`src/rtl/trng_ser_pkg.sv`:
```
// trng_ser_pkg: shared state encodings and framing constants for the TRNG serial scheduler
package trng_ser_pkg;

    typedef enum logic [2:0] {
        PKT_IDLE,
        PKT_SYNC,
        PKT_SEQ,
        PKT_PAYLOAD,
        PKT_CHK
    } pkt_state_t;

    typedef enum logic [1:0] {
        TX_IDLE,
        TX_START,
        TX_DATA,
        TX_STOP
    } tx_state_t;

    localparam int FRAME_BITS = 10;
    localparam logic [7:0] DEF_SYNC_BYTE = 8'hA5;

endpackage

```
`src/rtl/trng_uart_tx.sv`:
```
// trng_uart_tx: 8N1 UART transmitter, one byte per i_load pulse while idle
module trng_uart_tx
    import trng_ser_pkg::*;
#(
    parameter int BAUD_DIV = 833
) (
    input  logic       i_clk,
    input  logic       i_reset_n,
    input  logic       i_load,
    input  logic [7:0] i_byte,
    output logic       o_idle,
    output logic       o_txd
);

    tx_state_t   r_state, w_state_nxt;
    logic [15:0] r_baud;
    logic [2:0]  r_bit;
    logic [7:0]  r_shift;
    logic        r_txd;
    logic        w_tick;
    logic        w_txd_nxt;

    assign w_tick = r_baud == 16'(BAUD_DIV - 1);

    always_comb begin
        w_state_nxt = r_state;
        case (r_state)
            TX_IDLE:  w_state_nxt = i_load ? TX_START : TX_IDLE;
            TX_START: w_state_nxt = w_tick ? TX_DATA : TX_START;
            TX_DATA:  w_state_nxt = (w_tick && r_bit == 3'd7) ? TX_STOP : TX_DATA;
            TX_STOP:  w_state_nxt = w_tick ? TX_IDLE : TX_STOP;
            default:  w_state_nxt = TX_IDLE;
        endcase
    end

    // txd is registered from the next state so the pin never glitches on state changes
    always_comb begin
        w_txd_nxt = 1'b1;
        if (w_state_nxt == TX_START)
            w_txd_nxt = 1'b0;
        else if (w_state_nxt == TX_DATA)
            w_txd_nxt = (r_state == TX_DATA && w_tick) ? r_shift[1] : r_shift[0];
    end

    always_ff @(posedge i_clk or negedge i_reset_n) begin
        if (!i_reset_n) begin
            r_state <= TX_IDLE;
            r_baud  <= '0;
            r_bit   <= '0;
            r_shift <= '0;
            r_txd   <= 1'b1;
        end else begin
            r_state <= w_state_nxt;
            r_txd   <= w_txd_nxt;
            if (r_state == TX_IDLE) begin
                r_baud <= '0;
                r_bit  <= '0;
                if (i_load)
                    r_shift <= i_byte;
            end else begin
                r_baud <= w_tick ? '0 : r_baud + 16'd1;
                if (w_tick && r_state == TX_DATA) begin
                    r_shift <= r_shift >> 1;
                    r_bit   <= r_bit + 3'd1;
                end
            end
        end
    end

    assign o_idle = r_state == TX_IDLE;
    assign o_txd  = r_txd;

endmodule

```
`src/rtl/trng_serial_sched.sv`:
```
// trng_serial_sched: frames TRNG bytes as sync/seq/payload/checksum packets on a UART under RTS
module trng_serial_sched
    import trng_ser_pkg::*;
#(
    parameter int         BAUD_DIV  = 833,
    parameter int         PKT_LEN   = 64,
    parameter logic [7:0] SYNC_BYTE = DEF_SYNC_BYTE
) (
    input  logic        i_clk,
    input  logic        i_reset_n,
    input  logic [7:0]  i_dat,
    input  logic        i_dat_valid,
    output logic        o_dat_ready,
    input  logic        i_serial_rts_n,
    output logic        o_serial_data,
    output logic        o_busy,
    output logic        o_stall,
    output logic [15:0] o_pkt_cnt
);

    pkt_state_t  r_state, w_state_nxt;
    logic        r_rts_s1, r_rts_s2;
    logic [7:0]  r_seq;
    logic [7:0]  r_chk;
    logic [7:0]  r_cnt;
    logic        r_chk_sent;
    logic [15:0] r_pkt_cnt;
    logic        w_idle;
    logic        w_can;
    logic        w_hs;
    logic        w_last;
    logic        w_done;
    logic        w_load;
    logic [7:0]  w_byte;

    // a byte may only be loaded at a byte boundary while the host accepts data
    assign w_can  = w_idle & ~r_rts_s2;
    assign w_hs   = (r_state == PKT_PAYLOAD) & w_can & i_dat_valid;
    assign w_last = r_cnt == 8'(PKT_LEN - 1);
    assign w_done = (r_state == PKT_CHK) & r_chk_sent & w_idle;

    always_comb begin
        w_state_nxt = r_state;
        w_load      = 1'b0;
        w_byte      = SYNC_BYTE;
        case (r_state)
            PKT_IDLE:    w_state_nxt = i_dat_valid ? PKT_SYNC : PKT_IDLE;
            PKT_SYNC: begin
                w_load      = w_can;
                w_state_nxt = w_can ? PKT_SEQ : PKT_SYNC;
            end
            PKT_SEQ: begin
                w_load      = w_can;
                w_byte      = r_seq;
                w_state_nxt = w_can ? PKT_PAYLOAD : PKT_SEQ;
            end
            PKT_PAYLOAD: begin
                w_load      = w_hs;
                w_byte      = i_dat;
                w_state_nxt = (w_hs && w_last) ? PKT_CHK : PKT_PAYLOAD;
            end
            PKT_CHK: begin
                w_load      = w_can & ~r_chk_sent;
                w_byte      = r_chk;
                w_state_nxt = w_done ? PKT_IDLE : PKT_CHK;
            end
            default:     w_state_nxt = PKT_IDLE;
        endcase
    end

    always_ff @(posedge i_clk or negedge i_reset_n) begin
        if (!i_reset_n) begin
            r_state    <= PKT_IDLE;
            r_rts_s1   <= 1'b1;
            r_rts_s2   <= 1'b1;
            r_seq      <= '0;
            r_chk      <= '0;
            r_cnt      <= '0;
            r_chk_sent <= 1'b0;
            r_pkt_cnt  <= '0;
        end else begin
            r_state  <= w_state_nxt;
            r_rts_s1 <= i_serial_rts_n;
            r_rts_s2 <= r_rts_s1;
            if (r_state == PKT_SEQ && w_can)
                r_chk <= r_seq;
            if (w_hs) begin
                r_chk <= r_chk ^ i_dat;
                r_cnt <= w_last ? '0 : r_cnt + 8'd1;
            end
            if (r_state == PKT_CHK && w_load)
                r_chk_sent <= 1'b1;
            if (w_done) begin
                r_chk_sent <= 1'b0;
                r_pkt_cnt  <= r_pkt_cnt + 16'd1;
                r_seq      <= r_seq + 8'd1;
            end
        end
    end

    trng_uart_tx #(
        .BAUD_DIV(BAUD_DIV)
    ) u_tx (
        .i_clk    (i_clk),
        .i_reset_n(i_reset_n),
        .i_load   (w_load),
        .i_byte   (w_byte),
        .o_idle   (w_idle),
        .o_txd    (o_serial_data)
    );

    assign o_dat_ready = (r_state == PKT_PAYLOAD) & w_can;
    assign o_busy      = (r_state != PKT_IDLE) | ~w_idle;
    assign o_stall     = (r_state != PKT_IDLE) & w_idle & r_rts_s2;
    assign o_pkt_cnt   = r_pkt_cnt;

endmodule
```
`config.mk`:
```
export PLATFORM = asap7
export DESIGN_NAME = trng_serial_sched
export DESIGN_NICKNAME = d
export VERILOG_FILES = /design/src/rtl/trng_ser_pkg.sv /design/src/rtl/trng_uart_tx.sv /design/src/rtl/trng_serial_sched.sv
export SDC_FILE = /design/constraint.sdc
export NUM_CORES = 1
export LEC_CHECK = 0
export CAP_MARGIN = 20
export CORE_UTILIZATION = 60
export CORNER = TC
export CTS_CLUSTER_DIAMETER = 50
export CTS_CLUSTER_SIZE = 8
export DETAILED_ROUTE_END_ITERATION = 8
export DONT_BUFFER_PORTS = 1
export GPL_ROUTABILITY_DRIVEN = 0
export PLACE_DENSITY = 0.78
export SKIP_LAST_GASP = 1
export SYNTH_ARGS = -nofsm -noshare
export SYNTH_HDL_FRONTEND = slang
export SYNTH_HIERARCHICAL = 1
export SYNTH_MINIMUM_KEEP_SIZE = 0
export SYNTH_SLANG_ARGS = --single-unit
```
`constraint.sdc`:
```
# times in ps, capacitances in fF
create_clock -name i_clk -period 1030 [get_ports i_clk]
set_input_delay 257.5 -clock i_clk [delete_from_list [all_inputs] [get_ports i_clk]]
set_output_delay 257.5 -clock i_clk [all_outputs]
set_load 0.5 [all_outputs]
```
`asap7_excerpts/config.mk`:
```
# Excerpt of asap7/config.mk
# A value set with ?= is a default, which the design's own settings replace.
export DONT_USE_CELLS          = *x1p*_ASAP7* *xp*_ASAP7*
export DONT_USE_CELLS          += SDF* ICG*
export IO_PLACER_H             ?= M4
export IO_PLACER_V             ?= M5
export MIN_ROUTING_LAYER       ?= M2
export MIN_CLK_ROUTING_LAYER   ?= M4
export MAX_ROUTING_LAYER       ?= M7
```
`asap7_excerpts/tech.lef`:
```
# Excerpt of asap7/lef/asap7_tech_1x_201209.lef
LAYER M2
  TYPE ROUTING ;
  DIRECTION HORIZONTAL ;
  WIDTH 0.018 ;
  PITCH 0.045 0.036 ;
END M2
LAYER M3
  TYPE ROUTING ;
  DIRECTION VERTICAL ;
  PITCH 0.036 ;
  WIDTH 0.018 ;
END M3
LAYER M4
  TYPE ROUTING ;
  DIRECTION HORIZONTAL ;
  PITCH 0.048 ;
  WIDTH 0.024 ;
END M4
LAYER M5
  TYPE ROUTING ;
  DIRECTION VERTICAL ;
  PITCH 0.048 ;
  WIDTH 0.024 ;
END M5
LAYER M6
  TYPE ROUTING ;
  DIRECTION HORIZONTAL ;
  PITCH 0.064 ;
  WIDTH 0.032 ;
END M6
LAYER M7
  TYPE ROUTING ;
  DIRECTION VERTICAL ;
  PITCH 0.064 ;
  WIDTH 0.032 ;
  TYPE ROUTING ;
  DIRECTION VERTICAL ;
END M7
# Excerpt of asap7/lef/asap7sc7p5t_28_R_1x_220121a.lef
SITE asap7sc7p5t
  CLASS CORE ;
  SIZE 0.054 BY 0.270 ;
END asap7sc7p5t
```
`asap7_excerpts/setRC.tcl`:
```
# Excerpt of asap7/setRC.tcl
# kohm/um and fF/um, for estimates until the routed wires are extracted.
set_layer_rc -layer M2 -resistance 4.62311E-02 -capacitance 1.84542E-01
set_layer_rc -layer M3 -resistance 3.63251E-02 -capacitance 1.53955E-01
set_layer_rc -layer M4 -resistance 2.03083E-02 -capacitance 1.89434E-01
set_layer_rc -layer M5 -resistance 1.93005E-02 -capacitance 1.71593E-01
set_layer_rc -layer M6 -resistance 1.18619E-02 -capacitance 1.76146E-01
set_layer_rc -layer M7 -resistance 1.25311E-02 -capacitance 1.47030E-01
set_wire_rc -signal -resistance 3.23151E-02 -capacitance 1.73323E-01
set_wire_rc -clock -resistance 5.13971E-02 -capacitance 1.44549E-01
```
`asap7_excerpts/cells.lib`:
```
/* Parts of the Liberty data used for synthesis and timing (excerpt, values as in the source).
   Cells: for some kinds of gate, the type with the most total area after synthesis (run 1). It also
   covers part of the worst setup path after synthesis (run 1). Delay tables are given for some arcs
   of that path. The other tables are samples, cut to their first index points. Units and nominal
   conditions, the same in each file, are given once. Everything else is left out. */
/* asap7/lib/NLDM/asap7sc7p5t_INVBUF_RVT_TT_nldm_220122.lib.gz */
library (asap7sc7p5t_INVBUF_RVT_TT_nldm_211120) {
  delay_model : table_lookup;
  capacitive_load_unit (1,ff);
  leakage_power_unit : "1pW";
  time_unit : "1ps";
  voltage_unit : "1V";
  nom_temperature : 25;
  nom_voltage : 0.7;
  operating_conditions (PVT_0P7V_25C) {
    process : 1;
    temperature : 25;
    voltage : 0.7;
  }
  lu_table_template (delay_template_7x7_x1) {
    variable_1 : input_net_transition;
    variable_2 : total_output_net_capacitance;
  }
  cell (INVx1_ASAP7_75t_R) {
    area : 0.04374;
    leakage_power () {
      value : 51.1588;
    }
    pin (Y) {
      direction : output;
      function : "!A";
      timing () {
        related_pin : "A";
        timing_sense : negative_unate;
        timing_type : combinational;
        cell_fall (delay_template_7x7_x1) {
          index_1 ("5, 10, 20, 40, 80, 160, 320");
          index_2 ("0.72, 1.44, 2.88, 5.76, 11.52, 23.04, 46.08");
          values ( \
            "6.00518, 8.39622, 13.0781, 22.4237, 41.1426, 78.379, 153.031", \
            "7.71302, 10.1596, 14.8368, 24.1492, 42.761, 80.0613, 154.617", \
            "10.1061, 13.3743, 18.4017, 27.697, 46.399, 83.5346, 158.105", \
            "13.269, 17.8226, 24.5832, 35.049, 53.655, 90.7296, 165.181", \
            "17.3575, 23.7179, 33.1966, 47.1425, 68.0362, 105.158, 179.514", \
            "22.5185, 31.2389, 44.3655, 63.7283, 92.1292, 134.491, 208.906", \
            "28.6074, 40.4989, 58.5851, 85.3283, 124.678, 182.428, 267.697" \
          );
        }
      }
    }
    pin (A) {
      direction : input;
      capacitance : 0.619928;
    }
  }
}
/* asap7/lib/NLDM/asap7sc7p5t_SEQ_RVT_TT_nldm_220123.lib */
library (asap7sc7p5t_SEQ_RVT_TT_nldm_220123) {
  power_lut_template (passive_power_template_7x1) {
    variable_1 : input_transition_time;
  }
  cell (DFFASRHQNx1_ASAP7_75t_R) {
    area : 0.37908;
    leakage_power () {
      value : 288.555;
    }
    pin (QN) {
      direction : output;
      function : "IQN";
    }
    pin (CLK) {
      direction : input;
      capacitance : 0.462899;
      internal_power () {
        when : "(!D * !RESETN * !SETN * !QN)";
        rise_power (passive_power_template_7x1) {
          index_1 ("5, 10");
          values ( \
            "0.267014, 0.264108" \
          );
        }
      }
    }
    pin (D) {
      direction : input;
      capacitance : 0.561679;
    }
    pin (RESETN) {
      direction : input;
      capacitance : 0.73979;
    }
    pin (SETN) {
      direction : input;
      capacitance : 1.07945;
    }
    ff (IQN,IQNN) {
      clear : "!SETN";
      clocked_on : "CLK";
      next_state : "!D";
      preset : "!RESETN";
    }
  }
}
/* asap7/lib/NLDM/asap7sc7p5t_SIMPLE_RVT_TT_nldm_211120.lib.gz */
library (asap7sc7p5t_SIMPLE_RVT_TT_nldm_211120) {
  lu_table_template (delay_template_7x7_x1) {
    variable_1 : input_net_transition;
    variable_2 : total_output_net_capacitance;
  }
  cell (NAND2x1_ASAP7_75t_R) {
    area : 0.08748;
    leakage_power () {
      value : 91.2355;
    }
    pin (Y) {
      direction : output;
      function : "(!A) + (!B)";
      timing () {
        related_pin : "B";
        timing_sense : negative_unate;
        timing_type : combinational;
        cell_rise (delay_template_7x7_x1) {
          index_1 ("5, 10, 20, 40, 80, 160, 320");
          index_2 ("0.72, 1.44, 2.88, 5.76, 11.52, 23.04, 46.08");
          values ( \
            "8.419, 11.4826, 17.3441, 28.825, 51.5979, 97.0323, 187.847", \
            "10.162, 13.1686, 19.0423, 30.5922, 53.3917, 98.8044, 189.635", \
            "13.3084, 16.7799, 22.6515, 34.1504, 57.0868, 102.469, 193.251", \
            "17.7759, 22.5123, 29.8862, 41.8162, 64.6018, 110.272, 200.694", \
            "24.1527, 30.6965, 40.686, 55.8825, 79.3889, 124.63, 215.237", \
            "33.4962, 42.2914, 56.0224, 77.1194, 108.249, 155.287, 246.146", \
            "47.5216, 58.9688, 78.0247, 106.629, 149.89, 212.137, 307.112" \
          );
        }
      }
    }
    pin (A) {
      direction : input;
      capacitance : 0.990183;
    }
    pin (B) {
      direction : input;
      capacitance : 0.990331;
    }
  }
  cell (NOR2x1_ASAP7_75t_R) {
    area : 0.08748;
    pin (Y) {
      direction : output;
      function : "(!A * !B)";
      timing () {
        related_pin : "B";
        timing_sense : negative_unate;
        timing_type : combinational;
        cell_fall (delay_template_7x7_x1) {
          index_1 ("5, 10, 20, 40, 80, 160, 320");
          index_2 ("0.72, 1.44, 2.88, 5.76, 11.52, 23.04, 46.08");
          values ( \
            "7.43746, 9.9339, 14.7059, 24.0768, 42.7838, 80.1094, 154.764", \
            "9.06089, 11.5417, 16.4448, 25.7787, 44.5342, 81.8424, 156.466", \
            "11.6821, 14.8341, 19.867, 29.299, 48.0189, 85.2409, 159.968", \
            "15.2783, 19.5744, 26.2043, 36.3938, 55.0684, 92.5107, 166.811", \
            "20.1884, 25.9605, 35.1044, 48.7026, 69.7167, 107.044, 181.205", \
            "26.9752, 34.8514, 47.2917, 66.0905, 94.0984, 135.964, 210.14", \
            "36.3657, 47.0843, 63.6853, 89.4632, 127.108, 184.665, 268.804" \
          );
        }
      }
    }
    pin (A) {
      direction : input;
      capacitance : 1.00136;
    }
    pin (B) {
      direction : input;
      capacitance : 1.01718;
    }
  }
  cell (XNOR2x2_ASAP7_75t_R) {
    area : 0.16038;
    leakage_power () {
      value : 236.537;
    }
    pin (Y) {
      direction : output;
      function : "(A * B) + (!A * !B)";
    }
    pin (A) {
      direction : input;
      capacitance : 0.972655;
    }
    pin (B) {
      direction : input;
      capacitance : 0.940348;
    }
  }
}
```
; The excerpt's cells in the synthesized netlist (run 1)
[synth_cells_by_type]
columns = cell, n, total_area_um2
row1 = DFFASRHQNx1, 76, 28.810
row2 = XNOR2x2, 15, 2.406
row3 = INVx1, 46, 2.012
row4 = NAND2x1, 22, 1.925
row5 = NOR2x1, 20, 1.750
row6 = types not in the excerpt (31), 220, 23.867
row7 = all cells, 399, 60.769

; Slew, load and delay along the worst setup path after synthesis (run 1)
; Ideal clock, no wire load.
[synth_path_start]
kind = reg-to-output
launch_clock_arrival_ps = 0.0
[synth_arcs]
columns = cell, pins, edge_in_out, input_slew_ps, load_cap_fF, arc_delay_ps
row1 = DFFASRHQNx1, CLK->QN, rise->fall, 0.0, 4.45, 72.8
row2 = NAND2x1, A->Y, fall->rise, 48.2, 2.09, 30.5
row3 = BUFx2, A->Y, rise->rise, 33.4, 8.43, 40.6
row4 = INVx1, A->Y, rise->fall, 40.7, 6.21, 36.7
row5 = AND2x2, B->Y, fall->fall, 47.6, 3.67, 37.3
row6 = NAND2x1, B->Y, fall->rise, 18.1, 1.41, 16.0
row7 = NOR2x1, B->Y, rise->fall, 23.3, 0.50, 11.3
[synth_path_end]
arrival_ps = 245.2
required_ps = 772.5
setup_slack_ps = 527.3

==> metrics.md, run 1 <==
| Metric | Value |
|---|---|
| Final hold viol count | `0` |
| Post-synthesis cell area | `60.77 um2` |
| CTS tree | `done` |
| Hold Path Stages | `1` |
| Core Util, Final | `0.6817` |
| RSZ-0062 raised after global routing | `false` |
| Die W | `12.06 um` |
| Crit-path cells | `NAND2x1 > INVx1 > AND2x2 > NAND2x1 > NOR2x1` |
| Peak supply drop | `about 0.00088 V` |
| Critical path's most frequent cell | `NAND2x1` |
| Psw | `about 37 uW` |
| Sequential share of the synthesized area | `0.4741` |
| Area of placed instances | `around 65 um2` |
| Via count | `around 3900` |
| I/O pin cnt | `32` |
| Setup Fix Bufs, Post-CTS | `0` |
| Min cycle time layout | `just over 700 ps` |
| Antenna Nets Post-Route | `0` |
| Worst-Margin Slew | `239.5 ps` |
| Cells after Synth | `399` |
| Skew final | `about 7.0 ps` |
| Total gr overflow | `0` |
| Top delay family on crit path | `simple AND/OR/NAND/NOR gates` |
| Share of layout cells above drive strength 1 | `0.1780` |
| Hold Path End | `r_rts_s2$_DFF_PN1_` |
| Placed Cells | `528` |
| Reg-to-Reg End | `u_tx/r_shift[2]$_DFFE_PN0P_` |
| Logic pwr share | `0.025` |
| Most used DFF post-synth | `DFFASRHQNx1` |
| Wirelength per Cell | `1.833 um` |
| FF-to-FF Start | `u_tx/r_state[0]$_DFF_PN0_` |
| Post-synthesis register bit count | `76` |
| Final net count | `479` |
| CP max stage cell | `NAND2x1` |
| Power per cell area | `roughly 1700 nW/um2` |
| Internal power | `73.51 uW` |
| Final wirelength | `about 1000 um` |
| R2R cell count | `8` |
| Setup_tns | `0 ps` |
| DR DRC count | `0` |
| Outcome | `completed` |
| Critical Path Fanout Max | `30` |
| Drt pass-1 iters | `4` |
| Clk pwr share | `0.456` |
| Critical Path Start Type | `flip-flop` |
| Required @ worst endpoint | `773 ps` |
| Worst hold start | `r_rts_s1$_DFF_PN1_` |
| Flop-to-flop setup slack | `415 ps` |
| Area grow syn2layout | `8.926%` |
| Post-synth ARST share | `1.000` |
| N_diodes | `0` |
| Starting density of the core | `0.6258` |
| # port buffers | `0` |
| Cells resized by post-CTS repair | `0` |
| Number of DRC markers in iteration 0 | `151` |
| Hold WS | `44.41 ps` |
| Synth unique cells | `36` |
| CP endpoint kind | `output port` |
| Critical path buffers and inverters | `1` |
| Total GRT Usage | `0.08584` |
| Clock buffer depth | `2` |
| Total Power Consumption | `110.6 uW` |
| Max-cap violation count | `0` |
| Die area | `between 100 and 150 um2` |
| Fin area | `around 66 um2` |
| CP max stage delay | `~120 ps` |
| Row count | `36` |
| Worst-path clk slew | `42 ps` |
| Worst hold path type | `reg2reg` |
| Fmax | `around 1.4 GHz` |
| Worst Path Arrival | `467 ps` |
| Vias per cell | `7.217` |
| Crit path kind | `reg2out` |
| First-pass GRT wire length | `1690 um` |
| Final std cells w/o fill | `544` |
| Sequential Power Share | `0.519` |
| Period utilisation layout | `0.7031` |
| Core footprint | `slightly below 100 um2` |
| Slew HR | `0.2514` |
| Worst skew pair latency | `67 ps` |
| Sw frac | `0.3352` |
| Hold buffer count at cts | `0` |
| Final setup viols | `0` |
| CTS Buf Count | `9` |
| Dpl hpwl | `722.9 um` |
| Synth Area per Inst | `0.1523 um2` |
| P_leak | `roughly 49 nW` |
| Root Buffer | `BUFx2` |
| Die height | `12.06 um` |
| Pins over their slew limit | `0` |
| Yosys warns | `33` |
| H-tree levels | `3` |
| Post-place setup slack | `between 300 and 400 ps` |
| Clock Sinks | `76` |
| Final WS setup | `305.8 ps` |
| Largest net degree at the start of global routing | `77` |
| Number of global-route vias before repair | `3674` |
-- cell families (layout without fill, tap and decap cells) --
logic type,Yosys count,in the layout,synth area share
buffers and inverters,63,62,0.05518
and+or+nand+nor,146,146,0.2310
xor gates and xnor gates,28,28,0.07510
other,2,76,0.001440
AOI/OAI and AO/OA,84,84,0.1631
DFF,76,76,0.4741
-- worst max path at each step --
stage / startpoint / slack [ps] / end / cells past startpoint
floorplan: u_tx/r_state[1]$_DFF_PN0_ / 527 / o_dat_ready / 6
global placement: u_tx/r_state[0]$_DFF_PN0_ / 397 / o_dat_ready / 5
detailed placement: u_tx/r_state[0]$_DFF_PN0_ / 390 / o_dat_ready / 5
CTS: u_tx/r_state[0]$_DFF_PN0_ / 310 / o_dat_ready / 5
global route: u_tx/r_state[0]$_DFF_PN0_ / 287 / o_dat_ready / 5
finish: u_tx/r_state[0]$_DFF_PN0_ / 306 / o_dat_ready / 5
-- power by group through the flow --
stage / clock (mW) / combinational, mW / sequential [mW]
6_report: 0.0504 / 0.00280 / 0.0574
5_1_grt: 0.0533 / 0.00304 / 0.0574
4_1_cts: 0.0507 / 0.00269 / 0.0574
3_5_place_dp: 0 / 0.00270 / 0.0596
3_3_place_gp: 0 / 0.00268 / 0.0596
2_1_floorplan: 0 / 0.00265 / 0.0596
-- placed cells by master, fill, tap and decap left out, types with 2 or more instances in the layout --
master | netlist | routed
OAI22x1 | 4 | 4
NOR2x1 | 20 | 20
OR5x1 | 14 | 14
INVx4 | 0 | 3
OR3x1 | 14 | 14
BUFx2 | 14 | 9
XNOR2x1 | 5 | 5
OA21x2 | 12 | 12
XNOR2x2 | 15 | 15
AND5x1 | 4 | 4
OR4x1 | 16 | 16
AO32x1 | 11 | 11
AOI211x1 | 9 | 9
INVx6 | 0 | 2
DFFASRHQNx1 | 76 | 76
OA211x2 | 2 | 2
OR2x2 | 14 | 14
AOI22x1 | 4 | 4
AND2x2 | 10 | 10
OAI21x1 | 6 | 6
XOR2x2 | 8 | 8
INVx1 | 46 | 46
AO21x1 | 20 | 20
TIEHIx1 | 2 | 76
AND4x1 | 7 | 7
AOI21x1 | 13 | 13
AND3x1 | 20 | 20
NAND2x1 | 22 | 22
-- registers in the layout, indices dropped and copies added, names as in the netlist --
signal,flops
r_rts_s2,1
r_seq,8
u_tx/r_shift,8
r_rts_s1,1
u_tx/r_baud,16
u_tx/r_bit,3
r_cnt,8
r_chk_sent,1
u_tx/o_txd,1
u_tx/r_state,2
o_pkt_cnt,16
r_state,3
r_chk,8
-- layout make-up --
| type | instances | area [um2] |
|---|---|---|
| Fill cell | 503 | 30.91 |
| Sequential cell | 76 | 28.81 |
| Multi-Input combinational cell | 258 | 28.52 |
| Tie cell | 76 | 3.324 |
| Tap cell | 72 | 2.100 |
| Inverter | 46 | 2.012 |
| Clock buffer | 10 | 0.8602 |
| Clock inverter | 6 | 0.5686 |
-- routing by layer --
| metal | track usage | wire length [um] |
|---|---|---|
| M2 | 0.1997 | 359 |
| M3 | 0.1737 | 517 |
| M4 | 0.02064 | 91 |
| M5 | 0.02666 | 29 |
| M6 | 0 | 0 |
| M7 | 0 | 0 |
-- Yosys cell counts, types with 4 or more instances --
master / number / area [um2]
OR5x1: 14 / 1.633
XNOR2x1: 5 / 0.8748
INVx1: 46 / 2.012
OAI22x1: 4 / 0.5832
OR2x2: 14 / 1.225
AND3x1: 20 / 1.750
OR3x1: 14 / 1.225
AND2x2: 10 / 0.8748
AND4x1: 7 / 0.7144
AOI211x1: 9 / 1.575
OA21x2: 12 / 1.225
XOR2x2: 8 / 1.283
AO21x1: 20 / 1.750
NAND2x1: 22 / 1.925
AND5x1: 4 / 0.4666
AO32x1: 11 / 1.283
BUFx2: 14 / 1.021
AOI21x1: 13 / 1.516
OR4x1: 16 / 1.633
DFFASRHQNx1: 76 / 28.81
NOR2x1: 20 / 1.750
OAI21x1: 6 / 0.6998
XNOR2x2: 15 / 2.406
AOI22x1: 4 / 0.5832
-- worst reg2reg max path, delay by kind of cell (launching register included) --
family | cells | stage delay, ps
AND/OR/NAND/NOR | 5 | 348
AO/OA/AOI/OAI | 2 | 59
buffers and inverters | 1 | 93
flip-flops | 1 | 94
Note: power is estimated with default switching activity, not from simulation.
==> run 2: changes to the inputs <==
- ABC_AREA: not set -> 1
- clock period: 1030 -> 720 ps (I/O delays scaled with it)
==> metrics.md, run 2 <==
| Metric | Value |
|---|---|
| Drt pass-1 iters | `4 (unchanged)` |
| Final hold viol count | `0 (unchanged)` |
| Commonest non-fill, non-tap cell in the layout | `NOR2x1` |
| Setup_tns | `0 ps (unchanged)` |
| Synth Area per Inst | `0.1386 um2 (-9.0%)` |
| Hold buffer count at cts | `0 (unchanged)` |
| Worst Path Arrival | `319 ps (-148 ps)` |
| Die area | `168.8 um2 (+16%)` |
| Antenna Nets Post-Route | `0 (unchanged)` |
| Via count | `4480 (+14%)` |
| H-tree levels | `3 (unchanged)` |
| N_diodes | `0 (unchanged)` |
| Most used DFF post-synth | `DFFASRHQNx1` |
| Clock Sinks | `76 (unchanged)` |
| Cells after Synth | `523 (+31%)` |
| Post-synthesis cell area | `72.51 um2 (+19%)` |
| Setup Fix Bufs, Post-CTS | `0 (unchanged)` |
| Most common cell in the netlist | `NOR2x1` |
| Power per cell area | `4870 nW/um2 (+190%)` |
| Crit path kind | `reg2out` |
| M3 GRT Util | `0.1893 (+0.01554)` |
| Ranking of synthesized cells by area | `DFFASRHQNx1 (40%), NOR2x1 (10%), NAND2x1 (6.8%)` |
| Yosys top cell area share | `0.3973 (-0.07674)` |
| Min cycle time layout | `499.1 ps` |
| Row count | `40 (+11%)` |
| Total gr overflow | `0 (unchanged)` |
| Dpl hpwl | `903.1 um (+25%)` |
| Worst hold path type | `reg2reg` |
| Number of global-route vias before repair | `4256 (+16%)` |
| CP endpoint kind | `output port` |
| Final wirelength | `1193 um (+20%)` |
| DR DRC count | `0 (unchanged)` |
| Final net count | `608 (+27%)` |
| Sequential share of the synthesized area | `0.3973 (-0.07674)` |
| Core Util, Final | `0.6592 (-0.02245)` |
| Skew final | `5.376 ps (-1.601 ps)` |
| I/O pin cnt | `32 (unchanged)` |
| First-pass GRT wire length | `1997 um (+18%)` |
| CTS Buf Count | `9 (unchanged)` |
| Root Buffer | `BUFx4` |
| M4 GRT Util | `0.03518 (+0.01454)` |
| Worst-Margin Slew | `158.8 ps (-80.78 ps)` |
| CTS tree | `done` |
| Starting density of the core | `0.6124 (-0.01339)` |
| Largest net degree at the start of global routing | `77 (unchanged)` |
| Most frequent cells in the layout | `NOR2x1 (83), DFFASRHQNx1 (76), TIEHIx1 (76)` |
| Die height | `12.99 um (+7.7%)` |
| Synth unique cells | `38 (+5.6%)` |
| Cells resized by post-CTS repair | `0 (unchanged)` |
| Gr busiest metal | `M2` |
| Pins over their slew limit | `0 (unchanged)` |
| Post-synthesis register bit count | `76 (unchanged)` |
| Worst-path clk slew | `25 ps (-17 ps)` |
| # fillers | `626 (+24%)` |
| Clock buffer depth | `2 (unchanged)` |
| Number of DRC markers in iteration 0 | `79 (-48%)` |
| Period utilisation layout | `0.6931` |
| # port buffers | `0 (unchanged)` |
| P_leak | `53.44 nW (+9.3%)` |
| Critical Path Start Type | `flip-flop` |
| Required @ worst endpoint | `540 ps (-232 ps)` |
| Core footprint | `118.4 um2 (+22%)` |
| Final setup viols | `0 (unchanged)` |
| Peak supply drop | `0.002160 V (+150%)` |
| Post-synth ARST share | `1.000 (unchanged)` |
| Area grow syn2layout | `7.642%` |
| Fmax | `~2 GHz` |
| Vias per cell | `6.579 (-8.8%)` |
| Share of layout cells above drive strength 1 | `0.1780 (about the same)` |
| Total GRT Usage | `0.09180 (+0.005956)` |
| Outcome | `completed` |
| Yosys warns | `33 (unchanged)` |
| M2 usage | `0.2027 (+0.002980)` |
| Cell taking the most area after synthesis | `DFFASRHQNx1` |
| Worst skew pair latency | `65 ps (about the same)` |
| Slew HR | `0.5039 (+0.2524)` |
| RSZ-0062 raised after global routing | `false` |
| Max-cap violation count | `0 (unchanged)` |
| Critical Path Fanout Max | `27 (-10%)` |
| Top post-synthesis cells by count | `NOR2x1 (83), DFFASRHQNx1 (76), INVx1 (67)` |
| Wirelength per Cell | `1.752 um (-4.4%)` |
| Die W | `12.99 um (+7.7%)` |
run 2: layout make-up:
class,count,area [um2],area share
Clock inverter,4,0.3937,0.005044
Clock buffer,12,1.268,0.01625
Multi-Input combinational cell,358,38.45,0.4926
Tap cell,80,2.333,0.02989
Inverter,75,3.470,0.04446
Tie cell,76,3.324,0.04259
Sequential cell,76,28.81,0.3691
run 2: metrics by stage:
step | hold WS [ps] | setup slack, ps | std cells | area [um2] | total power, mW
floorplan | 46.63 | 338.7 | 597 | 75.74 | 0.2902
global placement | 46.91 | 294.2 | 665 | 76.38 | 0.2983
detailed placement | 47.42 | 282.1 | 665 | 76.38 | 0.3011
CTS | 46.45 | 224.3 | 681 | 78.05 | 0.3807
global route | 49.34 | 210.8 | 681 | 78.05 | 0.3944
finish | 46.28 | 221.0 | 681 | 78.05 | 0.3801
run 2: power by group:
group          internal [mW]  switching (mW)  total, mW
clock                 0.0342          0.0467     0.0809
sequential             0.122          0.0270      0.149
combinational         0.0701          0.0796      0.150
run 2: cell families (layout without fill, tap and decap cells):
family / Yosys count / after routing / share of synthesized area
compound gates: 97 / 97 / 0.1492
xor+xnor: 31 / 31 / 0.06857
simple gates: 230 / 230 / 0.3125
buf+inv: 87 / 91 / 0.07118
other cells: 2 / 76 / 0.001207
flops: 76 / 76 / 0.3973
run 2: critical path: stages, from the launching register on:
cell and delay, ps:
DFFASRHQNx1 83, AND2x2 77, AND2x2 50, AND3x4 33
run 2: layer usage:
layer | wire [um] | vias to the layer above
M7 | 0 | -
M6 | 0 | 0
M5 | 39 | 0
M4 | 112 | 28
M3 | 613 | 235
M2 | 427 | 2491
M1 | - | 1726
run 2: worst paths after layout:
| kind | from | to | slack [ps] | depth (start not counted) |
|---|---|---|---|---|
| max in group asynchronous | i_reset_n | r_rts_s1$_DFF_PN1_ | 569 | 0 |
| min in group asynchronous | i_reset_n | r_cnt[3]$_DFFE_PN0P_ | 88 | 0 |
| worst min register to register | r_rts_s1$_DFF_PN1_ | r_rts_s2$_DFF_PN1_ | 46 | 1 |
| worst max-delay path | u_tx/r_state[1]$_DFF_PN0_ | o_dat_ready | 221 | 3 |
| worst min-delay path | r_rts_s1$_DFF_PN1_ | r_rts_s2$_DFF_PN1_ | 46 | 1 |
| worst max register to register | u_tx/r_state[1]$_DFF_PN0_ | u_tx/r_shift[2]$_DFFE_PN0P_ | 272 | 8 |
